## src/rtl/sseg_scan_pkg.sv

```systemverilog
// Shared types and constants for the 4-digit multiplexed 7-segment driver.
package sseg_scan_pkg;

    typedef enum logic {
        ST_BLANK = 1'b0,
        ST_DRIVE = 1'b1
    } state_t;

    localparam int         NUM_DIGITS = 4;
    localparam logic [3:0] AN_OFF     = 4'b1111;
    localparam logic [7:0] SEG_OFF    = 8'hFF;

    // Active-low one-hot anode select for a digit index.
    function automatic logic [3:0] anode_for(input logic [1:0] idx);
        return ~(4'b0001 << idx);
    endfunction

endpackage

```

## src/rtl/sseg_refresh_timer.sv

```systemverilog
// Slot counter and digit sequencer: wraps every 2^REFRESH_BITS cycles,
// advances digit_idx on each wrap and pulses frame_tick during digit 3's last cycle.
module sseg_refresh_timer
    import sseg_scan_pkg::*;
#(
    parameter int REFRESH_BITS = 16
) (
    input  logic                    clk,
    input  logic                    reset_n,
    output logic [REFRESH_BITS-1:0] cnt,
    output logic [1:0]              digit_idx,
    output logic                    wrap,
    output logic                    frame_tick
);

    localparam logic [REFRESH_BITS-1:0] PRE_WRAP   = {{(REFRESH_BITS-1){1'b1}}, 1'b0};
    localparam logic [1:0]              LAST_DIGIT = 2'(NUM_DIGITS - 1);

    assign wrap = (cnt == '1);

    always_ff @(posedge clk or negedge reset_n) begin
        if (!reset_n) begin
            cnt        <= '0;
            digit_idx  <= '0;
            frame_tick <= 1'b0;
        end else begin
            cnt <= cnt + REFRESH_BITS'(1);
            if (wrap) begin
                digit_idx <= digit_idx + 2'd1;
            end
            // Registered one cycle early so the pulse coincides with the wrap cycle.
            frame_tick <= (cnt == PRE_WRAP) && (digit_idx == LAST_DIGIT);
        end
    end

endmodule

```

## src/rtl/sseg_scan_mux.sv

```systemverilog
// Time-multiplexed 4-digit common-anode 7-segment driver with inter-digit blanking.
// Optional macro SSEG_SCAN_DIM_EN adds a 4-bit duty input that shortens the lit phase.
module sseg_scan_mux
    import sseg_scan_pkg::*;
#(
    parameter int REFRESH_BITS = 16,
    parameter int BLANK_CYCLES = 64
) (
    input  logic       clk,
    input  logic       reset_n,
    input  logic       en,
    input  logic [7:0] sseg0,
    input  logic [7:0] sseg1,
    input  logic [7:0] sseg2,
    input  logic [7:0] sseg3,
`ifdef SSEG_SCAN_DIM_EN
    input  logic [3:0] duty,
`endif
    output logic [3:0] an,
    output logic [7:0] sseg,
    output logic [1:0] digit_idx,
    output logic       frame_tick
);

    localparam logic [REFRESH_BITS-1:0] BLANK_LAST = REFRESH_BITS'(BLANK_CYCLES - 1);

    logic [REFRESH_BITS-1:0] cnt;
    logic                    wrap;
    state_t                  state_q, state_d;
    logic [7:0]              pat_q, pat_d;
    logic [7:0]              sel_pat, seg_src;
    logic [3:0]              an_d;
    logic [7:0]              seg_d;
    logic                    lit, capture, gate;

    sseg_refresh_timer #(
        .REFRESH_BITS (REFRESH_BITS)
    ) u_timer (
        .clk        (clk),
        .reset_n    (reset_n),
        .cnt        (cnt),
        .digit_idx  (digit_idx),
        .wrap       (wrap),
        .frame_tick (frame_tick)
    );

    always_comb begin
        sel_pat = sseg0;
        case (digit_idx)
            2'd0:    sel_pat = sseg0;
            2'd1:    sel_pat = sseg1;
            2'd2:    sel_pat = sseg2;
            default: sel_pat = sseg3;
        endcase
    end

`ifdef SSEG_SCAN_DIM_EN
    logic [3:0]              duty_q, duty_d;
    logic [REFRESH_BITS-1:0] cnt_next;

    assign cnt_next = cnt + REFRESH_BITS'(1);
`endif

    // Outputs are computed for the cycle after the edge, so the first lit
    // cycle is the one where cnt == BLANK_CYCLES.
    always_comb begin
        state_d = state_q;
        pat_d   = pat_q;
        seg_src = pat_q;
        lit     = 1'b0;
        capture = 1'b0;
        case (state_q)
            ST_BLANK: begin
                if (cnt == BLANK_LAST) begin
                    state_d = ST_DRIVE;
                    capture = 1'b1;
                    pat_d   = sel_pat;
                    seg_src = sel_pat;
                    lit     = 1'b1;
                end
            end
            ST_DRIVE: begin
                if (wrap) begin
                    state_d = ST_BLANK;
                end else begin
                    lit = 1'b1;
                end
            end
            default: state_d = ST_BLANK;
        endcase

`ifdef SSEG_SCAN_DIM_EN
        duty_d = capture ? duty : duty_q;
        gate   = (cnt_next[REFRESH_BITS-1 -: 4] <= duty_d);
`else
        gate   = capture | ~capture;
`endif

        an_d  = AN_OFF;
        seg_d = SEG_OFF;
        if (lit && en && gate) begin
            an_d  = anode_for(digit_idx);
            seg_d = seg_src;
        end
    end

    always_ff @(posedge clk or negedge reset_n) begin
        if (!reset_n) begin
            state_q <= ST_BLANK;
        end else begin
            state_q <= state_d;
        end
    end

    always_ff @(posedge clk or negedge reset_n) begin
        if (!reset_n) begin
            pat_q <= SEG_OFF;
            an    <= AN_OFF;
            sseg  <= SEG_OFF;
        end else begin
            pat_q <= pat_d;
            an    <= an_d;
            sseg  <= seg_d;
        end
    end

`ifdef SSEG_SCAN_DIM_EN
    always_ff @(posedge clk or negedge reset_n) begin
        if (!reset_n) begin
            duty_q <= '1;
        end else begin
            duty_q <= duty_d;
        end
    end
`endif

endmodule

```

## config.mk

```make
export PLATFORM = asap7
export DESIGN_NAME = sseg_scan_mux
export DESIGN_NICKNAME = d
export VERILOG_FILES = /design/src/rtl/sseg_scan_pkg.sv /design/src/rtl/sseg_refresh_timer.sv /design/src/rtl/sseg_scan_mux.sv
export SDC_FILE = /design/constraint.sdc
export NUM_CORES = 1
export LEC_CHECK = 0
export BUFFER_PORTS_ARGS = -buffer_cell BUFx2_ASAP7_75t_R
export CAP_MARGIN = 20
export CORE_AREA = 1 1 10.1 8.5
export CORNER = WC
export CTS_CLUSTER_SIZE = 28
export DETAILED_ROUTE_END_ITERATION = 8
export DIE_AREA = 0 0 11.1 9.5
export HOLD_SLACK_MARGIN = 10.0
export PLACE_DENSITY = 0.73
export SKIP_CTS_REPAIR_TIMING = 1
export SLEW_MARGIN = 20
export SYNTH_ARGS = -nofsm -noshare
export SYNTH_HDL_FRONTEND = slang
export SYNTH_HIERARCHICAL = 1
export SYNTH_MINIMUM_KEEP_SIZE = 0
export SYNTH_SLANG_ARGS = --single-unit
```

## constraint.sdc

```tcl
# times in ps, capacitances in fF
create_clock -name clk -period 750 [get_ports clk]
set_clock_uncertainty 5 [all_clocks]
set_input_delay 37.5 -clock clk [delete_from_list [all_inputs] [get_ports clk]]
set_output_delay 37.5 -clock clk [all_outputs]
set_load 5 [all_outputs]
```

# After elaboration in Yosys (flattened, before gate mapping)
# Index checks and enable logic that the tools add are counted.
# totals
ff_bits	40
# op_classes
n_reduce_logical	3
muxes	8
bitwise	2
n_shift	1
eq_ne	6
n_addsub	2
# ops
cell	n
$eq 16x16->1 const B	2
$mux 8	3
$pmux 8 s3	1
$add 16x1->16 const B	1
$eq 16x6->1 const B	1
$eq 2x2->1 const B	2
$mux 4	1
$not 4->4	1
$shl 1x2->4 const A	1
$add 2x1->2 const B	1
$eq 2x1->1 const B	1
$logic_and 1x1->1	2
$logic_not 2->1	1
$mux 1	2
$pmux 1 s2	1
$not 1->1	1

# Longest topological paths before layout
# Gate-level depths: netlist of run 1.
# depth
ltp_word	5
ltp_mapped	9

# Cells and area by module
# The synthesis of run 1 kept the hierarchy.
# by_module_without_submodules
module	cells_each	area_per_inst_um2	n_inst
sseg_scan_mux	145	19.187	1
sseg_refresh_timer	81	12.947	1

# Least setup slack after synthesis of run 1
# No wires, ideal clock.
# synth_path
path_type	register to register
from	register u_timer.cnt[0]
to	register sseg[0]
synth_period_minus_slack_ps	554.0
t_required_ps	705.3
arrival_ps	509.3
path_slack_ps	196.0
path_stages_with_launch	10
n_path_buf	2
cell_sequence	DFFASRHQNx1 OR5x1 BUFx3 OR4x2 OR3x1 INVx1 INVx1 AND3x1 BUFx2 AOI22x1
# synth_via
elab_chain_len	5
# synth_lines
element	line_no	source
start: declaration	sseg_refresh_timer.sv:10	output logic [REFRESH_BITS-1:0] cnt,
start signal: assignment	sseg_refresh_timer.sv:27	cnt <= cnt + REFRESH_BITS'(1);
$eq 16x16->1	sseg_refresh_timer.sv:19	assign wrap = (cnt == '1);
net wrap	sseg_scan_mux.sv:28	logic wrap;
$mux 1	sseg_scan_mux.sv:83	if (wrap) begin
$pmux 1 s2	sseg_scan_mux.sv:72	case (state_q)
$logic_and 1x1->1	sseg_scan_mux.sv:101	if (lit && en && gate) begin
$mux 8	sseg_scan_mux.sv:101	
net seg_d[0]	sseg_scan_mux.sv:33	logic [7:0] seg_d;
end signal: assignment	sseg_scan_mux.sv:123	sseg <= seg_d;
end: declaration	sseg_scan_mux.sv:20	output logic [7:0] sseg,
# The timed path passes the listed nets, and every way through them passes these cells.
# A chain may end at the register's enable or synchronous reset.

# Worst setup path after layout of run 1
# layout_path
from	register u_timer.cnt[0]
to	register sseg[3]
# Same word-level chain as after synthesis.

==> summary.md, run 1 <==
| Metric | Value |
|---|---|
| Fin. Hold Viols | 0 |
| CP bufs+invs | 2 |
| Final setup viols | 0 |
| Largest cells by area after synthesis | DFFASRHQNx1 47%, OAI21x1 7.3%, INVx1 6.3%, AND2x2 3.8%, OR3x1 3.8% |
| Max_cap viols | 0 |
| Post-DRT Antenna Nets | 0 |
| Max Clk Rate | 1680 MHz |
| Crit start category | flop |
| Worst-path clk slew | 57 ps |
| Rows | 27 |
| Full die area | 105 um^2 |
| Core ar. | 66.1 um^2 |
| Clock Latency Late Sink | 78 ps |
| Slew Limit Fails | 0 |
| DRT Wirelength | 574 um |
| Seq pwr share | 0.504 |
| Via density | 6.01 |
| GRT Util Overall | 0.0716 |
| Post-DP HPWL | 441 um |
| Clock sinks | 40 |
| Fillers | 372 |
| CTS root buffer | BUFx2 |
| Syn Area/Cell | 0.142 um^2 |
| P_int | 50.7 uW |
| Wl on M2 | 231 um |
| Die H | 9.50 um |
| Critical path peak fanout | 8 |
| Rel. slew slack | 0.465 |
| Comb power frac | 0.122 |
| Syn. warnings | 33 |
| Io pins | 50 |
| Via count | 2225 |
| Final min period | 596 ps |
| Uppermost layer routed | M5 |
| Period utilisation layout | 0.795 |
| Crit end category | flop |
| Setup WS post-layout | 154 ps |
| NetSw | 19.7 uW |
| Drt initial violations | 48 |
| Seq/Total Area, Yosys | 0.472 |
| Crit-path slowest cell | DFFASRHQNx1 |
| Drt pass-1 iters | 4 |
| Cell family with most CP delay | simple AND/OR/NAND/NOR gates |
| Hold Crit Depth | 3 |
| Critical path's largest stage delay | 125 ps |
| Power Density | 1810 mW/mm^2 |
| # diodes | 0 |
| R2R Path End | sseg[3]$_DFF_PN1_ |
| DIE WIDTH | 11.1 um |
| Count of cell types in the netlist | 27 |
| Largest net degree at the start of global routing | 30 |
| Reg2Reg Launch Point | u_timer/cnt[0]$_DFF_PN0_ |
| Synthesized area | 32.1 um^2 |
| Worst Hold Class | input port to flop |
| Worst setup path class | flop to flop |
| WL M3 | 230 um |
| Slew @ Worst Pin | 171 ps |
| Clock share of power | 0.375 |
| Vias in the first global route | 2086 |
| TritonCTS Buffers | 5 |
| R2r worst-path depth | 7 |
| PortBufs | 49 |
| Gpl congestion | 0.556 |
| Pre-CTS worst setup slack | 166 ps |
| Ratio of cells with drive above 1 in the final layout | 0.332 |
| Crit path top cell by count | INVx1 |
| Area growth syn-to-layout | 21.6% |
| Outcome | finished, final reports clean |
| TritonCTS clock tree | done |
| Fin nets | 350 |
| M4 wire length | 83 um |
| Unrepaired setup endpoints after global routing | no |
| WL per Instance | 1.55 um |
| Register-to-Register Setup Slack | 154 ps |
| Flops & latches, synth | 40 |
| Initial Utilization | 0.486 |
| Switching share of power | 0.278 |
| Synth area leader | DFFASRHQNx1 |
| Setup TNS | 0 ps |
| Grt total ovfl | 0 |
| Worst Path Required | 789 ps |
| Cell breakdown of the critical path | OR5x1 -> OR4x2 -> OR3x1 -> INVx1 -> INVx1 -> AND3x1 -> AOI22x1 |
| Hold Path End | sseg[1]$_DFF_PN1_ |
| First-pass GRT wire length | 958 um |
| CTS Buffer Depth | 2 |
| Lkg Pwr | 0.387 uW |
| CTS H-tree lvls | 2 |
| Gate Count Post-Synth | 226 |
| Peak VDD IR | 0.000475 V |
| Min-delay src | en |
| Residual DRC | 0 |
| Yosys top cell area share | 0.472 |
| Crit path DAT | 636 ps |
flip-flops by register name, indices dropped and copies added, names as in the netlist:
signal	flops
sseg	8
u_timer/cnt	16
state_q	1
pat_q	8
u_timer/digit_idx	2
an	4
u_timer/frame_tick	1
logic make-up after synthesis:
family          share of synthesized area
xor+xnor                           0.0617
other cells                       0.00272
simple gates                        0.202
compound gates                      0.167
buf+inv                            0.0944
flops                               0.472
worst max-delay path by stage:
stage | cells after the start | startpoint | endpoint
CTS | 7 | u_timer/cnt[0]$_DFF_PN0_ | sseg[3]$_DFF_PN1_
floorplan | 9 | u_timer/cnt[0]$_DFF_PN0_ | sseg[0]$_DFF_PN1_
finish | 7 | u_timer/cnt[0]$_DFF_PN0_ | sseg[3]$_DFF_PN1_
global placement | 7 | u_timer/cnt[0]$_DFF_PN0_ | sseg[1]$_DFF_PN1_
detailed placement | 7 | u_timer/cnt[0]$_DFF_PN0_ | sseg[0]$_DFF_PN1_
global route | 7 | u_timer/cnt[0]$_DFF_PN0_ | sseg[3]$_DFF_PN1_
cell usage in the layout, fill, tap and decap left out:
master,n
NOR2x1,1
AND4x1,1
AO21x1,9
NAND2x1,10
XOR2x2,1
XNOR2x2,7
NOR2x2,1
XNOR2x1,4
INVx1,46
AOI22x1,8
AND2x2,14
OR3x1,14
OR2x2,10
AND3x1,3
OA211x2,8
OAI22x1,1
INVx3,1
TIEHIx1,40
DFFASRHQNx1,40
NAND3x1,2
OAI21x1,20
OR4x2,1
BUFx10,1
OR5x1,3
INVx2,1
BUFx2,60
OR4x1,9
worst register-to-register path: cells and delay by family, from the launching register on:
| family | cells | stage delay, ps |
|---|---|---|
| AND/OR/NAND/NOR | 4 | 348 |
| flip-flops | 1 | 125 |
| buffers and inverters | 2 | 45 |
| AO/OA/AOI/OAI | 1 | 40 |
power groups by stage:
stage	registers, uW	logic [uW]	clock network, uW
2_1_floorplan	36.9	4.40	0
3_3_place_gp	36.9	8.30	0
3_5_place_dp	36.9	8.35	0
4_1_cts	35.7	8.35	26.9
5_1_grt	35.7	9.14	28.3
6_report	35.7	8.61	26.5
metrics by stage:
step / area (um^2) / utilization / total power (uW) / hold WS [ps] / instances
after CTS: 38.8 / 0.587 / 70.9 / -29.2 / 367
after global placement: 38.1 / 0.576 / 45.2 / 69.7 / 359
after floorplan: 33.8 / - / 41.3 / -10.3 / 264
after detailed placement: 38.1 / 0.576 / 45.2 / 69.5 / 359
after global routing: 39.1 / 0.591 / 73.1 / 11.3 / 370
final: 39.1 / 0.591 / 70.8 / 14.0 / 370
routing by layer:
metal / global-route usage / vias up
M1: - / 862
M2: 0.170 / 1193
M3: 0.115 / 143
M4: 0.0404 / 27
M5: 0.0311 / 0
M6: 0 / 0
M7: 0 / -
Yosys cell counts (all sizes together):
library cell	number
AND2	14
AND3	3
AND4	1
AO21	9
AOI22	8
BUF	10
DFFASRHQN	40
INV	47
NAND2	10
NAND3	2
NOR2	2
OA211	8
OAI21	20
OAI22	1
OR2	10
OR3	14
OR4	10
OR5	3
TIEHI	2
XNOR2	11
XOR2	1
cell type report:
class | count | area (um^2) | area share
sequential | 40 | 15.2 | 0.388
tap | 54 | 1.57 | 0.0403
timing repair buffer | 54 | 3.94 | 0.101
multi-input combinational | 127 | 13.9 | 0.355
tie | 40 | 1.75 | 0.0448
clock buffer | 7 | 0.642 | 0.0164
inverter | 47 | 2.07 | 0.0530
clock inverter | 1 | 0.0729 | 0.00187
No activity file was read; power rests on OpenSTA's default activity.
==> inputs of run 2 (changes only) <==
- PLACE_DENSITY: 0.73 -> 0.76
- clock period: 750 -> 480 ps (I/O delays scaled with it)
==> run 2 against run 1 <==
Combinational power is 70% higher. Cell count rose by 6.2%. Fmax rose by 28%. Power increased by 51%. Die area unchanged. Count of clock-buffer cells in the layout fell by 2. Design area rose by 4.8%. Core utilization grew 2.8 points. Sequential share of layout area is 1.8 points lower. Routed wire length is 1.2% higher. Critical path type unchanged.
==> summary.md, run 2 (synthesis results as in run 1) <==
| Metric | Value |
|---|---|
| Outcome | finished, final reports clean |
| Critical path's largest stage delay | 111 ps (-15 ps) |
| Via count | 2287 (+2.8%) |
| Die H | 9.50 um (unchanged) |
| Full die area | 105 um^2 (unchanged) |
| Worst Hold Class | input port to flop |
| Lkg Pwr | 0.431 uW (+11%) |
| Crit path top cell by count | INVx1 |
| Ratio of cells with drive above 1 in the final layout | 0.383 (+0.0512) |
| Fin nets | 373 (+6.6%) |
| Max_cap viols | 0 (unchanged) |
| Post-DRT Antenna Nets | 0 (unchanged) |
| Unrepaired setup endpoints after global routing | no |
| Design Area, Final | 40.9 um^2 (+4.8%) |
| Post-DP HPWL | 454 um (+2.9%) |
| GR Util M3 | 0.132 (+0.0178) |
| Area growth syn-to-layout | 27.4% |
| Largest Register | u_timer/cnt |
| Final setup viols | 0 (unchanged) |
| Max Clk Rate | 2150 MHz (+28%) |
| M4 Use GR | 0.0332 (-0.00725) |
| Commonest non-fill, non-tap cells in the layout | 77 x BUFx2, 45 x INVx1, 40 x DFFASRHQNx1, 40 x TIEHIx1, 20 x OAI21x1 |
| CTS H-tree lvls | 2 (unchanged) |
| Critical path peak fanout | 8 (unchanged) |
| R2r worst-path depth | 7 (unchanged) |
| Fillers | 337 (-9.4%) |
| Worst setup path class | flop to flop |
| Biggest regs | u_timer/cnt x16, pat_q x8, sseg x8 |
| Drt initial violations | 28 (-42%) |
| Clock Latency Late Sink | 81 ps (+3 ps) |
| Io pins | 50 (unchanged) |
| Peak VDD IR | 0.00105 V (+120%) |
| Max reg flops | 16 (unchanged) |
| Register-to-Register Setup Slack | 14 ps (-140 ps) |
| First-pass GRT wire length | 955 um (-0.31%) |
| Setup WS post-layout | 13.9 ps (-140 ps) |
| CTS Buffer Depth | 2 (unchanged) |
| TritonCTS clock tree | done |
| GR Layer Usage M2 | 0.155 (-0.0150) |
| Cell family with most CP delay | simple AND/OR/NAND/NOR gates |
| Period utilisation layout | 0.971 (+0.176) |
| R2R Path End | sseg[5]$_DFF_PN1_ |
| Area of the multi-input gates | 13.9 um^2 (+0.11%) |
| Gpl congestion | 0.550 (-1.1%) |
| Fin. Hold Viols | 0 (unchanged) |
| Crit-path slowest cell | DFFASRHQNx1 |
| Clock sinks | 40 (unchanged) |
| Final min period | 466 ps (-130 ps) |
| Core ar. | 66.1 um^2 (unchanged) |
| Crit path DAT | 512 ps (-124 ps) |
| Hold Crit Depth | 5 (+2) |
| Slew @ Worst Pin | 172 ps (+1.01 ps) |
| Rows | 27 (unchanged) |
| Grt total ovfl | 0 (unchanged) |
| Residual DRC | 0 (unchanged) |
| Crit start category | flop |
| Total power | 107 uW (+51%) |
| Commonest non-fill, non-tap cell in the layout | BUFx2 |
| Largest net degree at the start of global routing | 31 (+3.3%) |
| CP bufs+invs | 2 (unchanged) |
| Worst-path clk slew | 63 ps (+6 ps) |
| Slew Limit Fails | 0 (unchanged) |
| Crit end category | flop |
| Reg2Reg Launch Point | u_timer/cnt[7]$_DFF_PN0_ |
| Drt pass-1 iters | 4 (unchanged) |
| Min-delay src | sseg3[4] |
| Cell breakdown of the critical path | OR4x1 -> OR4x2 -> OR3x1 -> INVx1 -> INVx1 -> AND3x2 -> AOI22x1 |
| Worst Path Required | 526 ps (-264 ps) |
| GRT Util Overall | 0.0707 (-0.000936) |
| Via density | 5.82 (-3.2%) |
| CTS root buffer | BUFx2 |
| WL per Instance | 1.48 um (-4.7%) |
| Power Density | 2620 mW/mm^2 (+44%) |
| DIE WIDTH | 11.1 um (unchanged) |
| Dpl cell area | 39.4 um^2 (+3.3%) |
| TritonCTS Buffers | 5 (unchanged) |
| FF/Latch Area | 15.2 um^2 (unchanged) |
| Pre-CTS worst setup slack | -5.35 ps (-172 ps) |
| DRT Wirelength | 581 um (+1.2%) |
| # diodes | 0 (unchanged) |
| Worst hold-check slack | 11.9 ps (-2.08 ps) |
| Layer carrying the most global-route usage | M2 |
| Rel. slew slack | 0.462 (-0.00315) |
| Hold Path End | pat_q[4]$_DFF_PN1_ |
| PortBufs | 49 (unchanged) |
| Vias in the first global route | 2160 (+3.5%) |
| Initial Utilization | 0.486 (unchanged) |
-- run 2: layout make-up --
cell class,instances,area share
Clock buffer,5,0.00890
Tap cell,54,0.0385
Timing Repair Buffer,77,0.145
Clock inverter,3,0.00534
Multi-Input combinational cell,127,0.339
Tie cell,40,0.0427
Inverter,47,0.0509
Sequential cell,40,0.370
-- run 2: report_power, final --
group	switching [uW]	internal [uW]
Sequential	0	55.6
Clock	26.3	10.6
Combinational	7.04	7.26
-- run 2: worst register-to-register path, delay by kind of cell, from the launching register on --
kind            cells  stage delay, ps
simple gates        4             246
flops               1             111
compound gates      1              34
buf+inv             2              41
-- run 2: worst max path at each step --
stage / endpoint / from / cells after the start
after global placement: sseg[4]$_DFF_PN1_ / u_timer/cnt[3]$_DFF_PN0_ / 7
final: sseg[5]$_DFF_PN1_ / u_timer/cnt[7]$_DFF_PN0_ / 7
after global routing: pat_q[1]$_DFF_PN1_ / u_timer/cnt[4]$_DFF_PN0_ / 8
after floorplan: sseg[0]$_DFF_PN1_ / u_timer/cnt[1]$_DFF_PN0_ / 9
after detailed placement: sseg[5]$_DFF_PN1_ / u_timer/cnt[4]$_DFF_PN0_ / 7
after CTS: sseg[5]$_DFF_PN1_ / u_timer/cnt[7]$_DFF_PN0_ / 7
-- run 2: through the flow --
step,std cells,TNS [ps],utilization
finish,393,0,0.619
global route,393,0,0.619
CTS,383,-102,0.604
detailed placement,375,-19.7,0.596
global placement,375,0,0.596
floorplan,264,-455,-
-- run 2: metal layers --
layer,wire (um),share of wire,vias to the layer above
M7,0,0,-
M6,0,0,0
M5,26,0.045,0
M4,69,0.12,29
M3,269,0.46,129
M2,215,0.37,1221
M1,-,-,908
==> inputs of run 3 (changes only) <==
- ABC_AREA: default -> 1
- ABC_CLOCK_PERIOD_IN_PS: default -> 480
- CORE_AREA: 1 1 10.1 8.5 -> 1 1 10.8 9.1
- DIE_AREA: 0 0 11.1 9.5 -> 0 0 11.8 10.1
- PLACE_DENSITY: 0.76 -> 0.75
==> run 3 against run 2 <==
Count of clock-buffer cells in the layout did not move. Setup slack better by 16 ps. First-iteration DRC count rose by 86%.
==> summary.md, run 3 <==
| Metric | Value |
|---|---|
| Outcome | finished, final reports clean |
| DRT Wirelength | 664 um (+14%) |
| TritonCTS Buffers | 5 (unchanged) |
| Seq pwr share | 0.496 (-0.023) |
| Register-to-Register Setup Slack | 30 ps (+16 ps) |
| Drt initial violations | 52 (+86%) |
| Yosys top cell area share | 0.403 (-0.0685) |
| Vias in the first global route | 2422 (+12%) |
| Commonest non-fill, non-tap cells in the layout | 66 x NAND2x1, 63 x BUFx2, 51 x INVx1, 46 x NOR2x1 |
| Fin. Hold Viols | 0 (unchanged) |
| CTS Buffer Depth | 2 (unchanged) |
| Post-DP HPWL | 529 um (+16%) |
| GRT Util Overall | 0.0730 (+0.00233) |
| Fillers | 425 (+26%) |
| Flops & latches, synth | 40 (unchanged) |
| Lkg Pwr | 0.478 uW (+11%) |
| Max Clk Rate | 2220 MHz (+3.6%) |
| Crit start category | flop |
| Comb power frac | 0.107 (-0.029) |
| Setup TNS | 0 ps (unchanged) |
| Slew Limit Fails | 0 (unchanged) |
| Crit end category | flop |
| Final setup viols | 0 (unchanged) |
| Drt pass-1 iters | 4 (unchanged) |
| Uppermost layer routed | M5 |
| WL M3 | 297 um (+10%) |
| Count of cell types in the netlist | 21 (-22%) |
| Biggest regs | u_timer/cnt x16, pat_q x8, sseg x8 |
| Full die area | 119 um^2 (+13%) |
| Crit path DAT | 494 ps (-18 ps) |
| Post-DRT Antenna Nets | 0 (unchanged) |
| Gate Count Post-Synth | 291 (+29%) |
| Largest cells by area after synthesis | DFFASRHQNx1 40%, NAND2x1 15%, NOR2x1 11%, INVx1 5.9%, AND2x2 4.9% |
| Die H | 10.1 um (+6.3%) |
| R2r worst-path depth | 9 (+2) |
| Wl on M2 | 269 um (+25%) |
| CTS H-tree lvls | 2 (unchanged) |
| Clock sinks | 40 (unchanged) |
| Syn. warnings | 33 (unchanged) |
| Ratio of cells with drive above 1 in the final layout | 0.288 (-0.0956) |
| Crit-path slowest cell | DFFASRHQNx1 |
| Io pins | 50 (unchanged) |
| First-pass GRT wire length | 1.10 mm (+15%) |
| Crit path from | u_timer/cnt[9]$_DFF_PN0_ |
| Clock share of power | 0.397 (+0.053) |
| Syn Area/Cell | 0.129 um^2 (-9.2%) |
| Main synth FF type | DFFASRHQNx1 |
| WL per Instance | 1.46 um (-1.1%) |
| # diodes | 0 (unchanged) |
| Crit. path cell count | 9 (+2) |
| Clock Latency Late Sink | 87 ps (+6 ps) |
| Reg2Reg Launch Point | u_timer/cnt[9]$_DFF_PN0_ |
| Area growth syn-to-layout | 22.3% |
| Final min period | 450 ps (-16.1 ps) |
| Rows | 29 (+7.4%) |
| Fin nets | 430 (+15%) |
| Most frequent cell after synthesis | NAND2x1 |
| Gpl congestion | 0.588 (+7.0%) |
| Core ar. | 76.5 um^2 (+16%) |
| Cell breakdown of the critical path | NOR2x1 -> NAND2x1 -> NOR2x1 -> NAND2x1 -> NOR2x1 -> OR2x2 -> AOI21x1 -> BUFx5 -> NAND2x1 |
| Seq/Total Area, Yosys | 0.403 (-0.0685) |
| Total power | 102 uW (-4.6%) |
| Max_cap viols | 0 (unchanged) |
| Worst-path clk slew | 71 ps (+8 ps) |
| Worst Path Required | 524 ps (about the same) |
| Largest net degree at the start of global routing | 23 (-26%) |
| Via density | 5.52 (-5.1%) |
| CTS root buffer | BUFx2 |
| M4 wire length | 68 um (-1.4%) |
| Area of the multi-input gates | 19.8 um^2 (+43%) |
| Unrepaired setup endpoints after global routing | no |
| Period utilisation layout | 0.938 (-0.0335) |
| Power Density | 2230 mW/mm^2 (-15%) |
| Synthesized area | 37.6 um^2 (+17%) |
| Largest Register | u_timer/cnt |
| Worst setup path class | flop to flop |
| Top cells by count, synth | 66 x NAND2x1, 51 x INVx1, 46 x NOR2x1 |
| Max reg flops | 16 (unchanged) |
| FF/Latch Area | 15.2 um^2 (unchanged) |
| Cell family with most CP delay | simple AND/OR/NAND/NOR gates |
| Worst Hold Class | input port to flop |
| R2R Path End | an[0]$_DFF_PN1_ |
| Critical path's largest stage delay | 123 ps (+12 ps) |
| TritonCTS clock tree | done |
| Initial Utilization | 0.491 (+0.00526) |
| PortBufs | 49 (unchanged) |
| Slew @ Worst Pin | 155 ps (-16.9 ps) |
| Setup crit end | an[0]$_DFF_PN1_ |
| NetSw | 35.0 uW (+5.0%) |
| Residual DRC | 0 (unchanged) |
| Critical path peak fanout | 12 (+4) |
| Synth area leader | DFFASRHQNx1 |
| Fraction of registers with async set/reset | 1.00 (unchanged) |
| Grt total ovfl | 0 (unchanged) |
| Via count | 2507 (+9.6%) |
| Peak VDD IR | 0.000919 V (-12%) |
| Switching share of power | 0.342 (+0.0312) |
| Rel. slew slack | 0.515 (+0.0529) |
| P_int | 66.8 uW (-9.0%) |
| DIE WIDTH | 11.8 um (+6.3%) |
| CP bufs+invs | 1 (-1) |
| Commonest non-fill, non-tap cell in the layout | NAND2x1 |
run 3: cell types whose count changed after synthesis, moves of 9 or more:
cell | previous run | this run
XOR2x2 | 1 | 11
OAI21x1 | 20 | 11
NAND2x1 | 10 | 66
NOR2x1 | 1 | 46
AO21x1 | 9 | 0
OR3x1 | 14 | 0
AOI21x1 | 0 | 13
run 3: metal layers:
layer | vias to the layer above | GRT usage
M7 | - | 0
M6 | 0 | 0
M5 | 0 | 0.0254
M4 | 31 | 0.0327
M3 | 131 | 0.129
M2 | 1320 | 0.174
M1 | 1025 | -
run 3: worst min path at each step:
stage              from                         to  slack, ps  cells past startpoint
2_1_floorplan   reset_n            an[0]$_DFF_PN1_        -24                      0
3_3_place_gp    reset_n  u_timer/cnt[10]$_DFF_PN0_         54                      1
3_5_place_dp    reset_n   u_timer/cnt[9]$_DFF_PN0_         53                      1
4_1_cts         reset_n   u_timer/cnt[9]$_DFF_PN0_        -56                      1
5_1_grt        sseg2[6]         pat_q[6]$_DFF_PN1_         11                      6
6_report       sseg2[4]          sseg[4]$_DFF_PN1_         14                      6
run 3: power by group through the flow:
stage | combinational, uW | sequential (uW) | clock (uW)
after floorplan | 3.91 | 52.5 | 0
after global placement | 10.3 | 52.5 | 0
after detailed placement | 10.4 | 52.5 | 0
after CTS | 10.4 | 50.7 | 40.7
after global routing | 11.6 | 50.7 | 42.8
final | 11.0 | 50.7 | 40.6
run 3: cell type report:
cell class | instances | area share
repair buffers | 60 | 0.0971
inverters | 54 | 0.0523
flip-flops and latches | 40 | 0.330
clock buffers | 5 | 0.00793
clock inverters | 3 | 0.00603
well taps | 58 | 0.0368
multi-input cells | 194 | 0.432
tie cells | 40 | 0.0381
run 3: worst reg2reg max path: cells and delay by family, from the launching register on:
kind	cells	stage delay [ps]
AO/OA/AOI/OAI	1	16
buffers and inverters	1	53
flip-flops	1	123
AND/OR/NAND/NOR	7	215
run 3: stage by stage:
step                cells  hold slack, ps  utilization  worst slack (ps)  cell area (um^2)
global placement      441            53.6        0.587              56.4              45.0
floorplan             329           -23.8            -              31.7              39.2
detailed placement    441            53.3        0.587              48.0              45.0
global route          454            11.2        0.600              17.3              46.0
CTS                   449           -56.1        0.596              34.2              45.6
finish                454            14.3        0.600              30.0              46.0
run 3: logic make-up (layout without fill, tap and decap cells):
logic type | count (synthesis) | in the layout | synth area share
simple gates | 159 | 159 | 0.407
buf+inv | 55 | 122 | 0.0663
flops | 40 | 40 | 0.403
compound gates | 24 | 24 | 0.0745
xor+xnor | 11 | 11 | 0.0469
other cells | 2 | 40 | 0.00233
